`src/rtl/ctrl_pkg.sv`:
```
// Shared encodings for the multi-cycle control FSM:
// states, opcode constants, pc_op and trap_cause codes.
package ctrl_pkg;

  typedef enum logic [2:0] {
    S_FETCH     = 3'd0,
    S_DECODE    = 3'd1,
    S_EXECUTE   = 3'd2,
    S_MEM_WAIT  = 3'd3,
    S_WRITEBACK = 3'd4,
    S_TRAP      = 3'd5
  } state_t;

  localparam logic [3:0] OP_LOAD   = 4'b0110;
  localparam logic [3:0] OP_STORE  = 4'b0111;
  localparam logic [3:0] OP_LDI    = 4'b1000;
  localparam logic [3:0] OP_BRANCH = 4'b1101;
  localparam logic [3:0] OP_JUMP   = 4'b1110;
  localparam logic [3:0] OP_ILL    = 4'b1111;

  localparam logic [1:0] PC_CLR  = 2'b00;
  localparam logic [1:0] PC_LOAD = 2'b01;
  localparam logic [1:0] PC_INC  = 2'b10;
  localparam logic [1:0] PC_HOLD = 2'b11;

  localparam logic [1:0] TC_NONE = 2'b00;
  localparam logic [1:0] TC_ILL  = 2'b01;
  localparam logic [1:0] TC_TMO  = 2'b10;

  typedef struct packed {
    logic alu;
    logic load;
    logic store;
    logic ldi;
    logic branch;
    logic jump;
  } op_cls_t;

endpackage

```
`src/rtl/op_classify.sv`:
```
// Opcode classifier: one-hot instruction class plus illegal flag.
// Any set bit above bit 3 makes the opcode illegal.
module op_classify
  import ctrl_pkg::*;
#(
  parameter int OPW = 4
) (
  input  logic [OPW-1:0] opcode,
  output op_cls_t        cls,
  output logic           illegal
);

  logic       upper;
  logic [3:0] lo;

  if (OPW > 4) begin : g_hi
    assign upper = |opcode[OPW-1:4];
  end else begin : g_lo
    assign upper = 1'b0;
  end

  assign lo = opcode[3:0];

  always_comb begin
    cls     = '0;
    illegal = upper || (lo == OP_ILL);
    if (!illegal) begin
      unique case (lo)
        OP_LOAD:   cls.load   = 1'b1;
        OP_STORE:  cls.store  = 1'b1;
        OP_LDI:    cls.ldi    = 1'b1;
        OP_BRANCH: cls.branch = 1'b1;
        OP_JUMP:   cls.jump   = 1'b1;
        default:   cls.alu    = 1'b1;
      endcase
    end
  end

endmodule

```
`src/rtl/mc_control_fsm.sv`:
```
// Multi-cycle processor control FSM with memory-wait timeout
// and illegal-opcode trap handling.
module mc_control_fsm
  import ctrl_pkg::*;
#(
  parameter int OPW      = 4,
  parameter int WAIT_MAX = 15
) (
  input  logic           clk,
  input  logic           reset,
  input  logic [OPW-1:0] opcode,
  input  logic           flag,
  input  logic           mem_ready,
  input  logic           trap_clr,
  output logic           inst_wr,
  output logic           en_reg,
  output logic           regD_wr,
  output logic           imm_en,
  output logic           adrs_ctrl,
  output logic           mem_rd,
  output logic           mem_wr,
  output logic [1:0]     pc_op,
  output logic           trap,
  output logic [1:0]     trap_cause,
  output logic [2:0]     state_o
);

  localparam int CW = $clog2(WAIT_MAX + 1);

  state_t         state;
  logic [OPW-1:0] op_q;
  logic [CW-1:0]  cnt;
  logic [1:0]     cause_q;
  op_cls_t        cls;
  logic           illegal;
  logic           cnt_max;
  logic           is_mem;

  op_classify #(.OPW(OPW)) u_cls (
    .opcode  (op_q),
    .cls     (cls),
    .illegal (illegal)
  );

  assign cnt_max = (cnt == CW'(WAIT_MAX));
  assign is_mem  = cls.load | cls.store;

  always_ff @(posedge clk or posedge reset) begin
    if (reset) begin
      state   <= S_FETCH;
      op_q    <= '0;
      cnt     <= '0;
      cause_q <= TC_NONE;
    end else begin
      unique case (state)
        S_FETCH: begin
          if (mem_ready) begin
            op_q  <= opcode;
            cnt   <= '0;
            state <= S_DECODE;
          end else if (cnt_max) begin
            cause_q <= TC_TMO;
            state   <= S_TRAP;
          end else begin
            cnt <= cnt + CW'(1);
          end
        end
        S_DECODE: begin
          if (illegal) begin
            cause_q <= TC_ILL;
            state   <= S_TRAP;
          end else begin
            state <= S_EXECUTE;
          end
        end
        S_EXECUTE: begin
          cnt   <= '0;
          state <= is_mem ? S_MEM_WAIT : S_WRITEBACK;
        end
        S_MEM_WAIT: begin
          // a completing access beats a timeout on the same cycle
          if (mem_ready) begin
            state <= S_WRITEBACK;
          end else if (cnt_max) begin
            cause_q <= TC_TMO;
            state   <= S_TRAP;
          end else begin
            cnt <= cnt + CW'(1);
          end
        end
        S_WRITEBACK: begin
          cnt   <= '0;
          state <= S_FETCH;
        end
        S_TRAP: begin
          if (trap_clr) begin
            cnt     <= '0;
            cause_q <= TC_NONE;
            state   <= S_FETCH;
          end
        end
        default: state <= S_FETCH;
      endcase
    end
  end

  always_comb begin
    inst_wr   = 1'b0;
    en_reg    = 1'b0;
    regD_wr   = 1'b0;
    imm_en    = 1'b0;
    adrs_ctrl = 1'b0;
    mem_rd    = 1'b0;
    mem_wr    = 1'b0;
    pc_op     = PC_HOLD;
    trap      = 1'b0;
    unique case (state)
      S_FETCH: begin
        inst_wr   = 1'b1;
        adrs_ctrl = 1'b1;
        mem_rd    = 1'b1;
      end
      S_DECODE: begin
        en_reg    = 1'b1;
        imm_en    = is_mem;
        adrs_ctrl = !is_mem;
      end
      S_EXECUTE: begin
        unique case (1'b1)
          cls.alu: begin
            en_reg    = 1'b1;
            adrs_ctrl = 1'b1;
          end
          cls.ldi:   imm_en = 1'b1;
          cls.load:  imm_en = 1'b1;
          cls.store: imm_en = 1'b1;
          cls.branch: begin
            if (!flag) begin
              pc_op  = PC_LOAD;
              imm_en = 1'b1;
            end
          end
          cls.jump: begin
            pc_op  = PC_LOAD;
            imm_en = 1'b1;
          end
          default: ;
        endcase
      end
      S_MEM_WAIT: begin
        imm_en = 1'b1;
        mem_rd = cls.load;
        mem_wr = cls.store;
      end
      S_WRITEBACK: begin
        en_reg  = 1'b1;
        regD_wr = cls.alu | cls.ldi | cls.load;
        pc_op   = (cls.branch | cls.jump) ? PC_HOLD : PC_INC;
      end
      S_TRAP: begin
        trap = 1'b1;
        if (trap_clr) pc_op = PC_CLR;
      end
      default: ;
    endcase
    if (reset) pc_op = PC_CLR;
  end

  assign trap_cause = cause_q;
  assign state_o    = state;

endmodule

```
`config.mk`:
```
export PLATFORM = ihp-sg13g2
export DESIGN_NAME = mc_control_fsm
export DESIGN_NICKNAME = d
export VERILOG_FILES = /design/src/rtl/ctrl_pkg.sv /design/src/rtl/op_classify.sv /design/src/rtl/mc_control_fsm.sv
export SDC_FILE = /design/constraint.sdc
export NUM_CORES = 1
export LEC_CHECK = 0
export ABC_AREA = 1
export BUFFER_PORTS_ARGS = -buffer_cell sg13g2_buf_1
export CORE_AREA = 20 20 83 86
export CTS_BUF_LIST = sg13g2_buf_8
export DETAILED_ROUTE_END_ITERATION = 8
export DIE_AREA = 0 0 103 106
export GPL_TIMING_DRIVEN = 0
export SYNTH_ARGS = -nofsm -noshare
export SYNTH_HDL_FRONTEND = slang
export SYNTH_SLANG_ARGS = --single-unit
export TNS_END_PERCENT = 30
```
`constraint.sdc`:
```
create_clock -name clk -period 1.1 [get_ports clk]
set_input_delay 0.22 -clock clk [delete_from_list [all_inputs] [get_ports clk]]
set_output_delay 0.22 -clock clk [all_outputs]
set_load 0.03 [all_outputs]
```
After elaboration in Yosys (flattened, before gate mapping)
Index checks and enable logic that the tools add are counted.

Reductions and logical operators: 12. Muxes and demuxes: 41. Equality and inequality tests: 17. Bitwise gates (word level): 4. Add/sub/neg operators: 1.

Operators with widths (number): == test 4 bit (second input constant) (5); 2-to-1 mux 3 bit (6); 2-to-1 mux 4 bit (4); case mux 4 bit (4 select lines) (1); case mux 3 bit (5 select lines) (1); 2-to-1 mux 2 bit (7); 2-to-1 mux 1 bit (13); case mux 2 bit (3 select lines) (2); == test 4 x 3 -> 1 bit (second input constant) (2); == test 3 x 2 -> 1 bit (second input constant) (2); == test 3 bit (second input constant) (2); 2-to-1 mux 6 bit (1); inequality test 2 bit (second input constant) (3); case mux 1 bit (2 select lines) (3); case mux 1 bit (3 select lines) (2); OR reduction 2 bit (3); AND reduction 5 bit (1); OR reduction 5 bit (1); adder 4 x 1 -> 4 bit (second input constant) (1); inequality test 2 x 1 -> 1 bit (second input constant) (2); OR 1 bit (4); case mux 2 bit (2 select lines) (1); nonzero test 4 bit (1); OR reduction 4 bit (1); other kinds (6) (6).

Input bits: 9. Output and inout bits: 15. Logic and storage cells: 79. Register bits after elaboration: 13.

Logic depth before layout (Yosys ltp)
Gate-level depths: netlist of the first run.

Depth after elaboration: 8. Mapped depth: 9. Depth with buffers taken out: 9.

By module
Synthesis of the first run repeated with hierarchy kept, for this count alone.

Cell total of the unflattened synthesis: 131. Area, all modules: 1698.2 µm².

By module, submodules not included: mc_control_fsm (cells each 116, times used 1, sequential area each 636.9 µm², area an instance 1560.3 µm²); op_classify (cells each 15, times used 1, sequential area each 0.0 µm², area an instance 137.9 µm²).

Least setup slack after synthesis of the first run
No wires, ideal clock.

Path kind: register to output. Start: register state[1], in the netlist state_o[1]. End: output pc_op[0]. Arrival: 1.172 ns. Setup slack: -0.292 ns. Required time: 0.880 ns. Stages on the path, launching flop included: 7. Path buffers: 0. Path through: dfrbpq_1 -> inv_1 -> nand2_2 -> nor2_1 -> nand2_1 -> and3_1 -> a21oi_1.

Longest elaborated chain between the ends: 3. Elaborated cells on any way between the ends: 5. Those cells by class: eq/ne: 3; mux: 2.

RTL lines: start: declaration (line mc_control_fsm.sv:30) `state_t state;`; start signal: assignment (line mc_control_fsm.sv:78) `state <= is_mem ? S_MEM_WAIT : S_WRITEBACK;`; == test 3 bit or == test 3 x 2 -> 1 bit (tied branches) (line mc_control_fsm.sv:117) `unique case (state)`; case mux 2 bit (3 select lines) (*) (line mc_control_fsm.sv:117); 2-to-1 mux 2 bit (*) (line mc_control_fsm.sv:166) `if (reset) pc_op = PC_CLR;`; end: declaration (line mc_control_fsm.sv:22) `output logic [1:0] pc_op,`.

Every way passes the cells marked *; elsewhere a longest branch is shown, timed or not.

Worst setup path in the final report of the first run
Start: register op_q[3]. End: output en_reg.

Longest elaborated chain between the ends: 6. Elaborated cells on any way between the ends: 11. Those cells by class: eq/ne: 6; mux: 4; reduce/logical: 1.

RTL lines: start: declaration (line mc_control_fsm.sv:31) `logic [OPW-1:0] op_q;`; start signal: assignment (line mc_control_fsm.sv:58) `op_q <= opcode;`; == test 4 x 3 -> 1 bit or == test 4 bit (tied branches) (line op_classify.sv:28) `unique case (lo)`; OR reduction 5 bit (no line); 2-to-1 mux 1 bit (line op_classify.sv:28); 2-to-1 mux 6 bit (*) (line op_classify.sv:27) `if (!illegal) begin`; 2-to-1 mux 1 bit (*) (line mc_control_fsm.sv:129) `unique case (1'b1)`; case mux 1 bit (2 select lines) (*) (line mc_control_fsm.sv:117); end: declaration (line mc_control_fsm.sv:16) `output logic en_reg,`.

Marks and branches as above.

==> results.ini, run 1 <==
[grt]
antenna_found_initial = 0
grtUsageTotal_pct = 4.72
grt_pass1_wl_mm = 5.68
grt_max_degree = 9
grt_pass1_vias = 942
grt-ovfl-total = 0

[critical_path]
critPathMaxFanout = 5
worstPathRequired_ps = 880
path_cells = inv_2 > nand3_1 > buf_4 > o21ai_1 > a21oi_2 > nand2b_1 > nand3_1 > buf_4
crit_path_start_kind = flip-flop
path_class = reg2out
slowest_stage = dfrbpq_2
cp.arrival_ps = 940
cpPeakStageDelay_ps = 200
worst_path_dominant_cell_family = buffers and inverters
r2r_slack_ps = 40
cp_num_buf_inv = 3
end_kind = output port

[die]
chipHeight_um = 106
nWellTaps = 0
rows = 16
initial_core_util_pct = 43.5
io_pins = 24
core_area_sq_mm = 0.00377
die_x_um = 103
die_area_sq_mm = 0.0109

[status]
violations = setup timing
status = complete, but fails checks

[drt]
metal2_length_mm = 2.15
first_pass_iters = 4
wl_metal4_um = 178
drc = 0
drt-total-wl_mm = 3.85
drtIter0Drc = 124
vias_per_cell = 5.59
wl_per_cell_um = 20.6
top_layer_used = Metal4
vias = 1045
ant_nets = 0
wl_metal3_mm = 1.52

[timing]
finalHoldViolCount = 0
grt_setup_unrepaired = yes
period_needed_ps = 1160
drv_fanout = 0
fin_ws_ps = -59.5
drv_slew = 0
fin_skew_ps = 4.41
fmax_mhz = 862
tightest_slew_ps = 297
finalSetupViolCount = 7
maxSlewHeadroom_pct = 88.2
tns_ps = -202
post-route-period-util_pct = 105

[synthesis]
synth_seq_cells = 13
synth_cells = 135
synth_cell_types = 20
avgSynthCellArea_sq_um = 12.1
ys_warn_count = 1
netlist_area_sq_mm = 0.00164
synth_fp_nets = 144
yosysSeqAreaShare_pct = 38.8

[power_and_ir_drop]
vdd_drop_max_uv = 7550
combPwrFrac_pct = 52.8
p_switching_mw = 1.08
finalPower_mw = 2.73
power_frac_clock_pct = 12.0
seqPwrFrac_pct = 35.2
switching_share_pct = 39.6
power.internal_mw = 1.65
p_leak_nw = 110
power.density_mw_per_mm2 = 1230

[place]
dp_hpwl_mm = 2.65
dp.cells = 161
io_buffers = 23
place_congestion = 0.498
post-place-ws_ps = -84.6

[layout]
stdcell_count = 187
drive_above_1_share_pct = 27.3
finalNetCount = 197
area_growth_pct = 35.8
diodes = 0
fill_cells = 212
finish.utilization_pct = 59.0

[clock_network]
path_clk_slew_ps = 30
cts_tree = done
hold_buffers = 0
cts.sinks = 13
numCtsBuffers = 3
cts_root_buf = buf_8
clk_path_buf_depth = 2
clk_latency_ps = 130
cts_htree_levels = 1

[job]
maxCapViolations = 0

[worst_hold_path]
holdCritPathClass = in2reg

-- cell usage in the layout (no fill, tap or decap), types with 3 or more instances in the layout --
master	count
buf_1	37
nand2_1	26
o21ai_1	18
inv_1	14
nor2_1	10
nand3_1	9
nand2_2	8
inv_2	7
nor2_2	7
dfrbpq_1	7
buf_8	6
dfrbpq_2	6
buf_2	6
nor3_1	4
a21oi_1	4
a21oi_2	3
nor3_2	3
buf_4	3
-- cell families (layout without fill, tap and decap cells) --
logic type,after synthesis,count (layout),share of synthesized area [%]
compound gates,26,26,14.6
buf+inv,22,74,8.30
flops,13,13,38.8
simple gates,74,74,38.3
-- worst reg2reg max path, stage delays in order (launching register included) --
cell,delay [ps]
dfrbpq_2,220
inv_1,60
nand3_1,60
buf_1,80
buf_1,70
buf_1,60
buf_1,60
buf_1,90
nor2_2,50
nor3_2,100
nand3_1,90
-- area by class of cell --
| type | instances | area [sq um] | area share, % |
|---|---|---|---|
| clock buffer | 3 | 70.8 | 3.18 |
| clock inverter | 1 | 5.44 | 0.244 |
| inverter | 21 | 140 | 6.27 |
| multi-input combinational | 100 | 927 | 41.6 |
| sequential | 13 | 648 | 29.1 |
| timing repair buffer | 49 | 437 | 19.6 |
-- synthesized netlist by cell type, drive strengths merged --
cell type,n,area share (%)
nand2b,1,0.55
a21o,1,0.77
o21ai,18,10
a21oi,7,3.9
nand2,34,16
nand4,1,0.66
nor2b,2,1.3
nor2,17,8.2
nor3,7,3.9
inv,21,7.9
nand3,9,5.0
buf,1,0.44
nand3b,2,1.5
and3,1,0.77
dfrbpq,13,39
-- registers in the layout (all words and copies together) (netlist names) --
signal	flops
op_q	4
trap_cause	2
state_o	3
cnt	4
-- per-layer routing --
layer / up-vias / GRT usage (%)
Metal4: 0 / 0
Metal1: 554 / -
Metal3: 38 / 6.65
Metal5: - / 0
Metal2: 453 / 13.2
-- final timing paths --
check	start	to	depth (start not counted)
setup / recovery	op_q[3]	en_reg	8
hold / removal	opcode[3]	op_q[3]	3
setup reg to reg	state_o[0]	state_o[0]	10
hold reg to reg	trap_cause[0]	trap_cause[0]	2
max in group asynchronous	reset	cnt[0]	3
min in group asynchronous	reset	state_o[0]	3
-- power by group through the flow --
stage | registers, mW | logic [mW] | clock network, mW
after global routing | 0.976 | 1.56 | 0.358
after CTS | 0.959 | 1.28 | 0.337
final | 0.961 | 1.44 | 0.329
after global placement | 0.952 | 1.04 | 0
after detailed placement | 0.952 | 1.04 | 0
after floorplan | 0.977 | 0.754 | 0
-- per-stage QoR --
stage	area [sq um]	hold WS, ps
floorplan	1660	278
global placement	1830	277
detailed placement	1850	277
CTS	2140	248
global route	2230	257
finish	2230	252
-- what timing repair did --
action,in CTS,in global routing
hold endpoints to repair,0,0
endpoints found under the setup margin,10,14
resized for setup,23,12
pin swaps,9,3
setup buffers,20,3
Note: power is estimated with default switching activity, not from simulation.
==> inputs of run 2 (changes only) <==
- SKIP_LAST_GASP: unset -> 1
==> run 2 against run 1 <==
Net effect: the flow still finishes with violations (setup timing); maximum frequency is 1.3% higher; die area stayed put; sequential power hardly changed; wire length is 4.9% lower; design area is 1.9% lower; flip-flop and latch count stayed put; power is 4.6% lower; critical path depth stayed put; global-route usage is 0.077 points lower; register-to-register slack better by 20 ps; critical path type unchanged; largest power group unchanged.
==> results.ini, run 2 (synthesis gave the netlist of run 1 again) <==
[critical_path]
end_kind = output port  ; unchanged
critPathMaxFanout = 5  ; unchanged
path_depth = 8  ; unchanged
path_class = reg2out  ; unchanged
cp_num_buf_inv = 3  ; unchanged
worstPathRequired_ps = 880  ; about the same
crit_path_frequent_cell = nand3_1
cp.arrival_ps = 920  ; was 940 ps
slowest_stage = dfrbpq_2  ; unchanged
rr_endpoint = trap_cause[1]  ; was state_o[0]
reg2reg_depth = 10  ; unchanged
crit_path_start_kind = flip-flop  ; unchanged
r2r_slack_ps = 60  ; was 40 ps
timing.rr.start = state_o[2]  ; was state_o[0]
path_cells = inv_2 > nand3_1 > buf_4 > o21ai_1 > a21oi_2 > nand2b_1 > nand3_1 > buf_2  ; was inv_2 > nand3_1 > buf_4 > o21ai_1 > a21oi_2 > nand2b_1 > nand3_1 > buf_4
worst_path_dominant_cell_family = buffers and inverters  ; unchanged
cpPeakStageDelay_ps = 200  ; about the same

[layout]
diodes = 0  ; unchanged
finalNetCount = 198  ; was 197
area_growth_pct = 33.3  ; was 35.8%
multi_input_area_sq_um = 922  ; was 927 sq um
fill_cells = 219  ; was 212
fin_area_sq_mm = 0.00219  ; was 0.00223 sq mm
final_cell_mix = 40 x buf_1, 26 x nand2_1, 18 x o21ai_1  ; was 37 x buf_1, 26 x nand2_1, 18 x o21ai_1
layout_commonest_cell = buf_1  ; unchanged
drive_above_1_share_pct = 25.5  ; was 27.3%
ff_latch_area_sq_um = 648  ; unchanged

[die]
nWellTaps = 0  ; unchanged
rows = 16  ; unchanged
initial_core_util_pct = 43.5  ; unchanged
io_pins = 24  ; unchanged
core_area_sq_mm = 0.00377  ; unchanged
chipHeight_um = 106  ; unchanged
die_area_sq_mm = 0.0109  ; unchanged
die_x_um = 103  ; unchanged

[place]
placed_cell_area_sq_mm = 0.00185  ; unchanged
io_buffers = 23  ; unchanged
dp_hpwl_mm = 2.65  ; unchanged
place_congestion = 0.498  ; unchanged

[grt]
grt_max_degree = 9  ; unchanged
grt_pass1_wl_mm = 5.62  ; was 5.68 mm
grtUsageTotal_pct = 4.64  ; was 4.72%
antenna_found_initial = 0  ; unchanged
grt-ovfl-total = 0  ; unchanged
grt_pass1_vias = 942  ; unchanged

[clock_network]
hold_buffers = 0  ; unchanged
cts.sinks = 13  ; unchanged
cts_tree = done  ; unchanged
path_clk_slew_ps = 30  ; about the same
clk_latency_ps = 130  ; about the same
clk_path_buf_depth = 2  ; unchanged
cts_root_buf = buf_8  ; unchanged
numCtsBuffers = 3  ; unchanged
cts_htree_levels = 1  ; unchanged

[drt]
drtIter0Drc = 126  ; was 124
vias = 1045  ; unchanged
wl_per_cell_um = 19.5  ; was 20.6 um
wl_metal4_um = 227  ; was 178 um
ant_nets = 0  ; unchanged
drc = 0  ; unchanged
first_pass_iters = 4  ; unchanged
vias_per_cell = 5.56  ; was 5.59
drt-total-wl_mm = 3.66  ; was 3.85 mm
metal2_length_mm = 1.94  ; was 2.15 mm
wl_metal3_mm = 1.48  ; was 1.52 mm

[power_and_ir_drop]
p_leak_nw = 111  ; was 110 nW
power.density_mw_per_mm2 = 1190  ; was 1230 mW/mm^2
vdd_drop_max_uv = 8450  ; was 7550 uV

[timing]
finalHoldViolCount = 0  ; unchanged
finalSetupViolCount = 6  ; was 7
fmax_mhz = 873  ; was 862 MHz
period_needed_ps = 1140  ; was 1160 ps
drv_fanout = 0  ; unchanged
post-route-period-util_pct = 104  ; was 105%
fin_skew_ps = 3.76  ; was 4.41 ps
fin_ws_ps = -44.9  ; was -59.5 ps
maxSlewHeadroom_pct = 88.3  ; was 88.2%
drv_slew = 0  ; unchanged
final.hold.worst_slack_ps = 251  ; was 252 ps
tightest_slew_ps = 294  ; was 297 ps
grt_setup_unrepaired = yes  ; unchanged
tns_ps = -173  ; was -202 ps

[status]
violations = setup timing  ; unchanged
status = complete, but fails checks  ; unchanged

[job]
maxCapViolations = 0  ; unchanged

[worst_hold_path]
min_from = opcode[3]  ; unchanged
holdCritPathClass = in2reg  ; unchanged
hold_depth = 3  ; unchanged
hold-path-endpoint = op_q[3]  ; unchanged

## run 2: changes by cell type in the layout (fill, tap and decap cells not counted)
cell and delta:
a21oi_1 +1, buf_4 -2, buf_1 +3, a21oi_2 -1
buf_2 +2, buf_8 -2
## run 2: worst max path at each step
| stage | start | end |
|---|---|---|
| after floorplan | state_o[1] | pc_op[0] |
| after global placement | state_o[2] | mem_rd |
| after detailed placement | state_o[2] | mem_rd |
| after CTS | op_q[3] | regD_wr |
| after global routing | op_q[3] | en_reg |
| final | op_q[3] | en_reg |
## run 2: worst register-to-register path, stage delays in order (launching register included)
cell and delay [ps]:
dfrbpq_2 220, inv_8 40, nand3_1 140, buf_1 110
buf_1 90, nand2_2 60, nor2_1 50, nor2_2 80
nand2_2 60, nand2_1 40, nand2_1 50
## run 2: layout make-up
class,instances,area share [%]
inverters,21,6.39
flip-flops and latches,13,29.6
multi-input cells,100,42.2
repair buffers,50,18.3
clock inverters,1,0.249
clock buffers,3,3.24
## run 2: stage by stage
stage               utilization, %  instances  power (mW)  setup slack [ps]
global placement              48.4        158        1.99              -139
finish                        57.9        188        2.61             -44.9
global route                  57.9        188        2.76              -107
detailed placement            49.0        161        1.99             -84.6
floorplan                        -        135        1.73             -29.9
CTS                           56.3        184        2.52             -46.7
## run 2: power breakdown
group	total, mW	switching (mW)	internal [mW]
Sequential	0.961	0.0918	0.869
Clock	0.329	0.125	0.204
Combinational	1.32	0.832	0.485
Total	2.61	1.05	1.56
## run 2: routing by layer
| layer | part of all wire (%) | global-route usage, % | vias up |
|---|---|---|---|
| Metal5 | 0.11 | 0 | - |
| Metal4 | 6.2 | 0 | 2 |
| Metal1 | - | - | 555 |
| Metal3 | 41 | 6.62 | 52 |
| Metal2 | 53 | 12.9 | 436 |
## run 2: what timing repair did
| action | in CTS | in global routing |
|---|---|---|
| setup endpoints to repair | 10 | 14 |
| endpoints found under the hold margin | 0 | 0 |
| setup buffers | 20 | 4 |
| pin swaps | 9 | 3 |
| resized for setup | 19 | 7 |
==> inputs of run 3 (changes only) <==
- CORE_AREA: 20 20 83 86 -> 18 18 81 84
- DIE_AREA: 0 0 103 106 -> 0 0 99 102
- SKIP_LAST_GASP: 1 -> unset
==> run 3 against run 2 <==
Net effect: the flow still finishes with violations (setup timing); combinational power grew 3%; worst hold slack improved by 4.4 ps; utilization is 2.6 points lower; power rose by 1.9%; worst setup slack got worse by 1.1 ps; flip-flop and latch count unchanged; critical path depth shrank 1; critical endpoint unchanged; largest power group unchanged; highest routed layer is now Metal4.
==> results.ini, run 3 (synthesis gave the netlist of run 1 again) <==
[status]
status = complete, but fails checks  ; unchanged
violations = setup timing  ; unchanged

[timing]
drv_slew = 0  ; unchanged
fmax_mhz = 873  ; about the same
maxSlewHeadroom_pct = 90.3  ; was 88.3%
grt_setup_unrepaired = yes  ; unchanged
finalSetupViolCount = 3  ; was 6
post-route-period-util_pct = 104  ; about the same
finalHoldViolCount = 0  ; unchanged
drv_fanout = 0  ; unchanged
fin_skew_ps = 2.04  ; was 3.76 ps
period_needed_ps = 1150  ; was 1140 ps
fin_ws_ps = -46.1  ; was -44.9 ps
tightest_slew_ps = 242  ; was 294 ps

[grt]
grt_max_degree = 9  ; unchanged
grtUsageTotal_pct = 5.34  ; was 4.64%
grt_pass1_vias = 985  ; was 942
antenna_found_initial = 0  ; unchanged
grt-ovfl-total = 0  ; unchanged
grt_pass1_wl_mm = 6.05  ; was 5.62 mm

[die]
die_area_sq_mm = 0.0101  ; was 0.0109 sq mm
chipHeight_um = 102  ; was 106 um
rows = 17  ; was 16
core_area_sq_mm = 0.00401  ; was 0.00377 sq mm
nWellTaps = 0  ; unchanged
initial_core_util_pct = 40.9  ; was 43.5%
die_x_um = 99  ; was 103 um
io_pins = 24  ; unchanged

[layout]
ff_latch_area_sq_um = 650  ; was 648 sq um
layout_commonest_cell = buf_1  ; unchanged
area_growth_pct = 35.3  ; was 33.3%
fill_cells = 239  ; was 219
stdcell_count = 186  ; was 188
fin_area_sq_mm = 0.00222  ; was 0.00219 sq mm
final_cell_mix = 36 x buf_1, 24 x nand2_1, 18 x o21ai_1  ; was 40 x buf_1, 26 x nand2_1, 18 x o21ai_1
diodes = 0  ; unchanged
multi_input_area_sq_um = 929  ; was 922 sq um
finalNetCount = 196  ; was 198
drive_above_1_share_pct = 28.5  ; was 25.5%

[power_and_ir_drop]
combPwrFrac_pct = 51.1  ; was 50.5%
power.density_mw_per_mm2 = 1200  ; was 1190 mW/mm^2
p_leak_nw = 123  ; was 111 nW
p_switching_mw = 1.06  ; was 1.05 mW
seqPwrFrac_pct = 36.7  ; was 36.9%
vdd_drop_max_uv = 9720  ; was 8450 uV
power.internal_mw = 1.60  ; was 1.56 mW
switching_share_pct = 39.8  ; was 40.2%
power_frac_clock_pct = 12.2  ; was 12.6%

[drt]
vias = 1058  ; was 1045
drc = 0  ; unchanged
vias_per_cell = 5.69  ; was 5.56
first_pass_iters = 4  ; unchanged
ant_nets = 0  ; unchanged
drt-total-wl_mm = 3.83  ; was 3.66 mm
drtIter0Drc = 101  ; was 126
wl_per_cell_um = 20.6  ; was 19.5 um

[place]
dp_hpwl_mm = 2.76  ; was 2.65 mm
post-place-ws_ps = -132  ; was -84.6 ps
dp.cells = 161  ; unchanged
placed_cell_area_sq_mm = 0.00185  ; unchanged
place_congestion = 0.487  ; was 0.498
io_buffers = 23  ; unchanged

[critical_path]
worstPathRequired_ps = 880  ; about the same
end_kind = output port  ; unchanged
path_class = reg2out  ; unchanged
cp.arrival_ps = 930  ; was 920 ps
critPathMaxFanout = 4  ; was 5
crit_path_start_kind = flip-flop  ; unchanged

[clock_network]
clk_path_buf_depth = 2  ; unchanged
clk_latency_ps = 130  ; about the same
cts_tree = done  ; unchanged
cts.sinks = 13  ; unchanged
cts_htree_levels = 1  ; unchanged
cts_root_buf = buf_8  ; unchanged
numCtsBuffers = 3  ; unchanged
path_clk_slew_ps = 30  ; about the same

[job]
maxCapViolations = 0  ; unchanged

[worst_hold_path]
holdCritPathClass = in2reg  ; unchanged

run 3: cell count changes in the layout (fill, tap and decap cells not counted):
cell | before | now
nand2_1 | 26 | 24
dfrbpq_1 | 7 | 6
buf_4 | 1 | 4
inv_4 | 0 | 1
buf_8 | 4 | 5
nand2_2 | 8 | 10
buf_2 | 8 | 6
buf_1 | 40 | 36
inv_2 | 7 | 6
dfrbpq_2 | 6 | 7
run 3: worst paths after layout:
kind / end / startpoint / slack (ps) / depth (start not counted)
worst min register to register: trap_cause[1] / trap_cause[1] / 290 / 2
min in group asynchronous: state_o[0] / reset / 530 / 3
worst min-delay path: op_q[2] / opcode[2] / 260 / 3
max in group asynchronous: cnt[1] / reset / 460 / 3
worst max-delay path: en_reg / op_q[3] / -50 / 7
worst max register to register: trap_cause[0] / state_o[2] / 80 / 10
run 3: area by class of cell:
| class | instances | share of cell area, % |
|---|---|---|
| inverter | 21 | 6.46 |
| clock buffer | 3 | 3.19 |
| clock inverter | 1 | 0.245 |
| multi-input combinational | 100 | 41.9 |
| timing repair buffer | 48 | 19.0 |
| sequential | 13 | 29.3 |
run 3: repair_timing:
item,in CTS,in global routing
setup buffers,16,6
pin swaps,8,8
setup endpoints to repair,14,13
gates resized for setup,29,9
hold buffers,0,0
run 3: worst max-delay path, cell delays in order, from the launching register on:
cell and delay [ps]:
dfrbpq_2 190, inv_2 30, nand3_1 130, o21ai_1 100
a21oi_2 60, nand2b_1 70, nand3_1 80, buf_2 130
run 3: metrics by stage:
| stage | utilization [%] | power [mW] | hold slack (ps) | setup TNS [ps] |
|---|---|---|---|---|
| after CTS | 53.0 | 2.57 | 254 | -83.4 |
| final | 55.3 | 2.66 | 255 | -90.8 |
| after floorplan | - | 1.73 | 278 | -50.1 |
| after detailed placement | 46.1 | 2.01 | 279 | -491 |
| after global placement | 45.6 | 1.98 | 277 | -441 |
| after global routing | 55.3 | 2.82 | 263 | -652 |
run 3: power groups by stage:
| stage | combinational, mW | clock (mW) | sequential (mW) |
|---|---|---|---|
| 2_1_floorplan | 0.754 | 0 | 0.977 |
| 3_3_place_gp | 1.03 | 0 | 0.952 |
| 3_5_place_dp | 1.05 | 0 | 0.955 |
| 4_1_cts | 1.26 | 0.333 | 0.979 |
| 5_1_grt | 1.48 | 0.352 | 0.989 |
| 6_report | 1.36 | 0.323 | 0.976 |
run 3: metal layers:
metal | global-route usage, % | vias to the layer above | routed length [um]
Metal1 | - | 549 | -
Metal2 | 14.0 | 467 | 2070
Metal3 | 7.95 | 42 | 1550
Metal4 | 0 | 0 | 211
Metal5 | 0 | - | 0
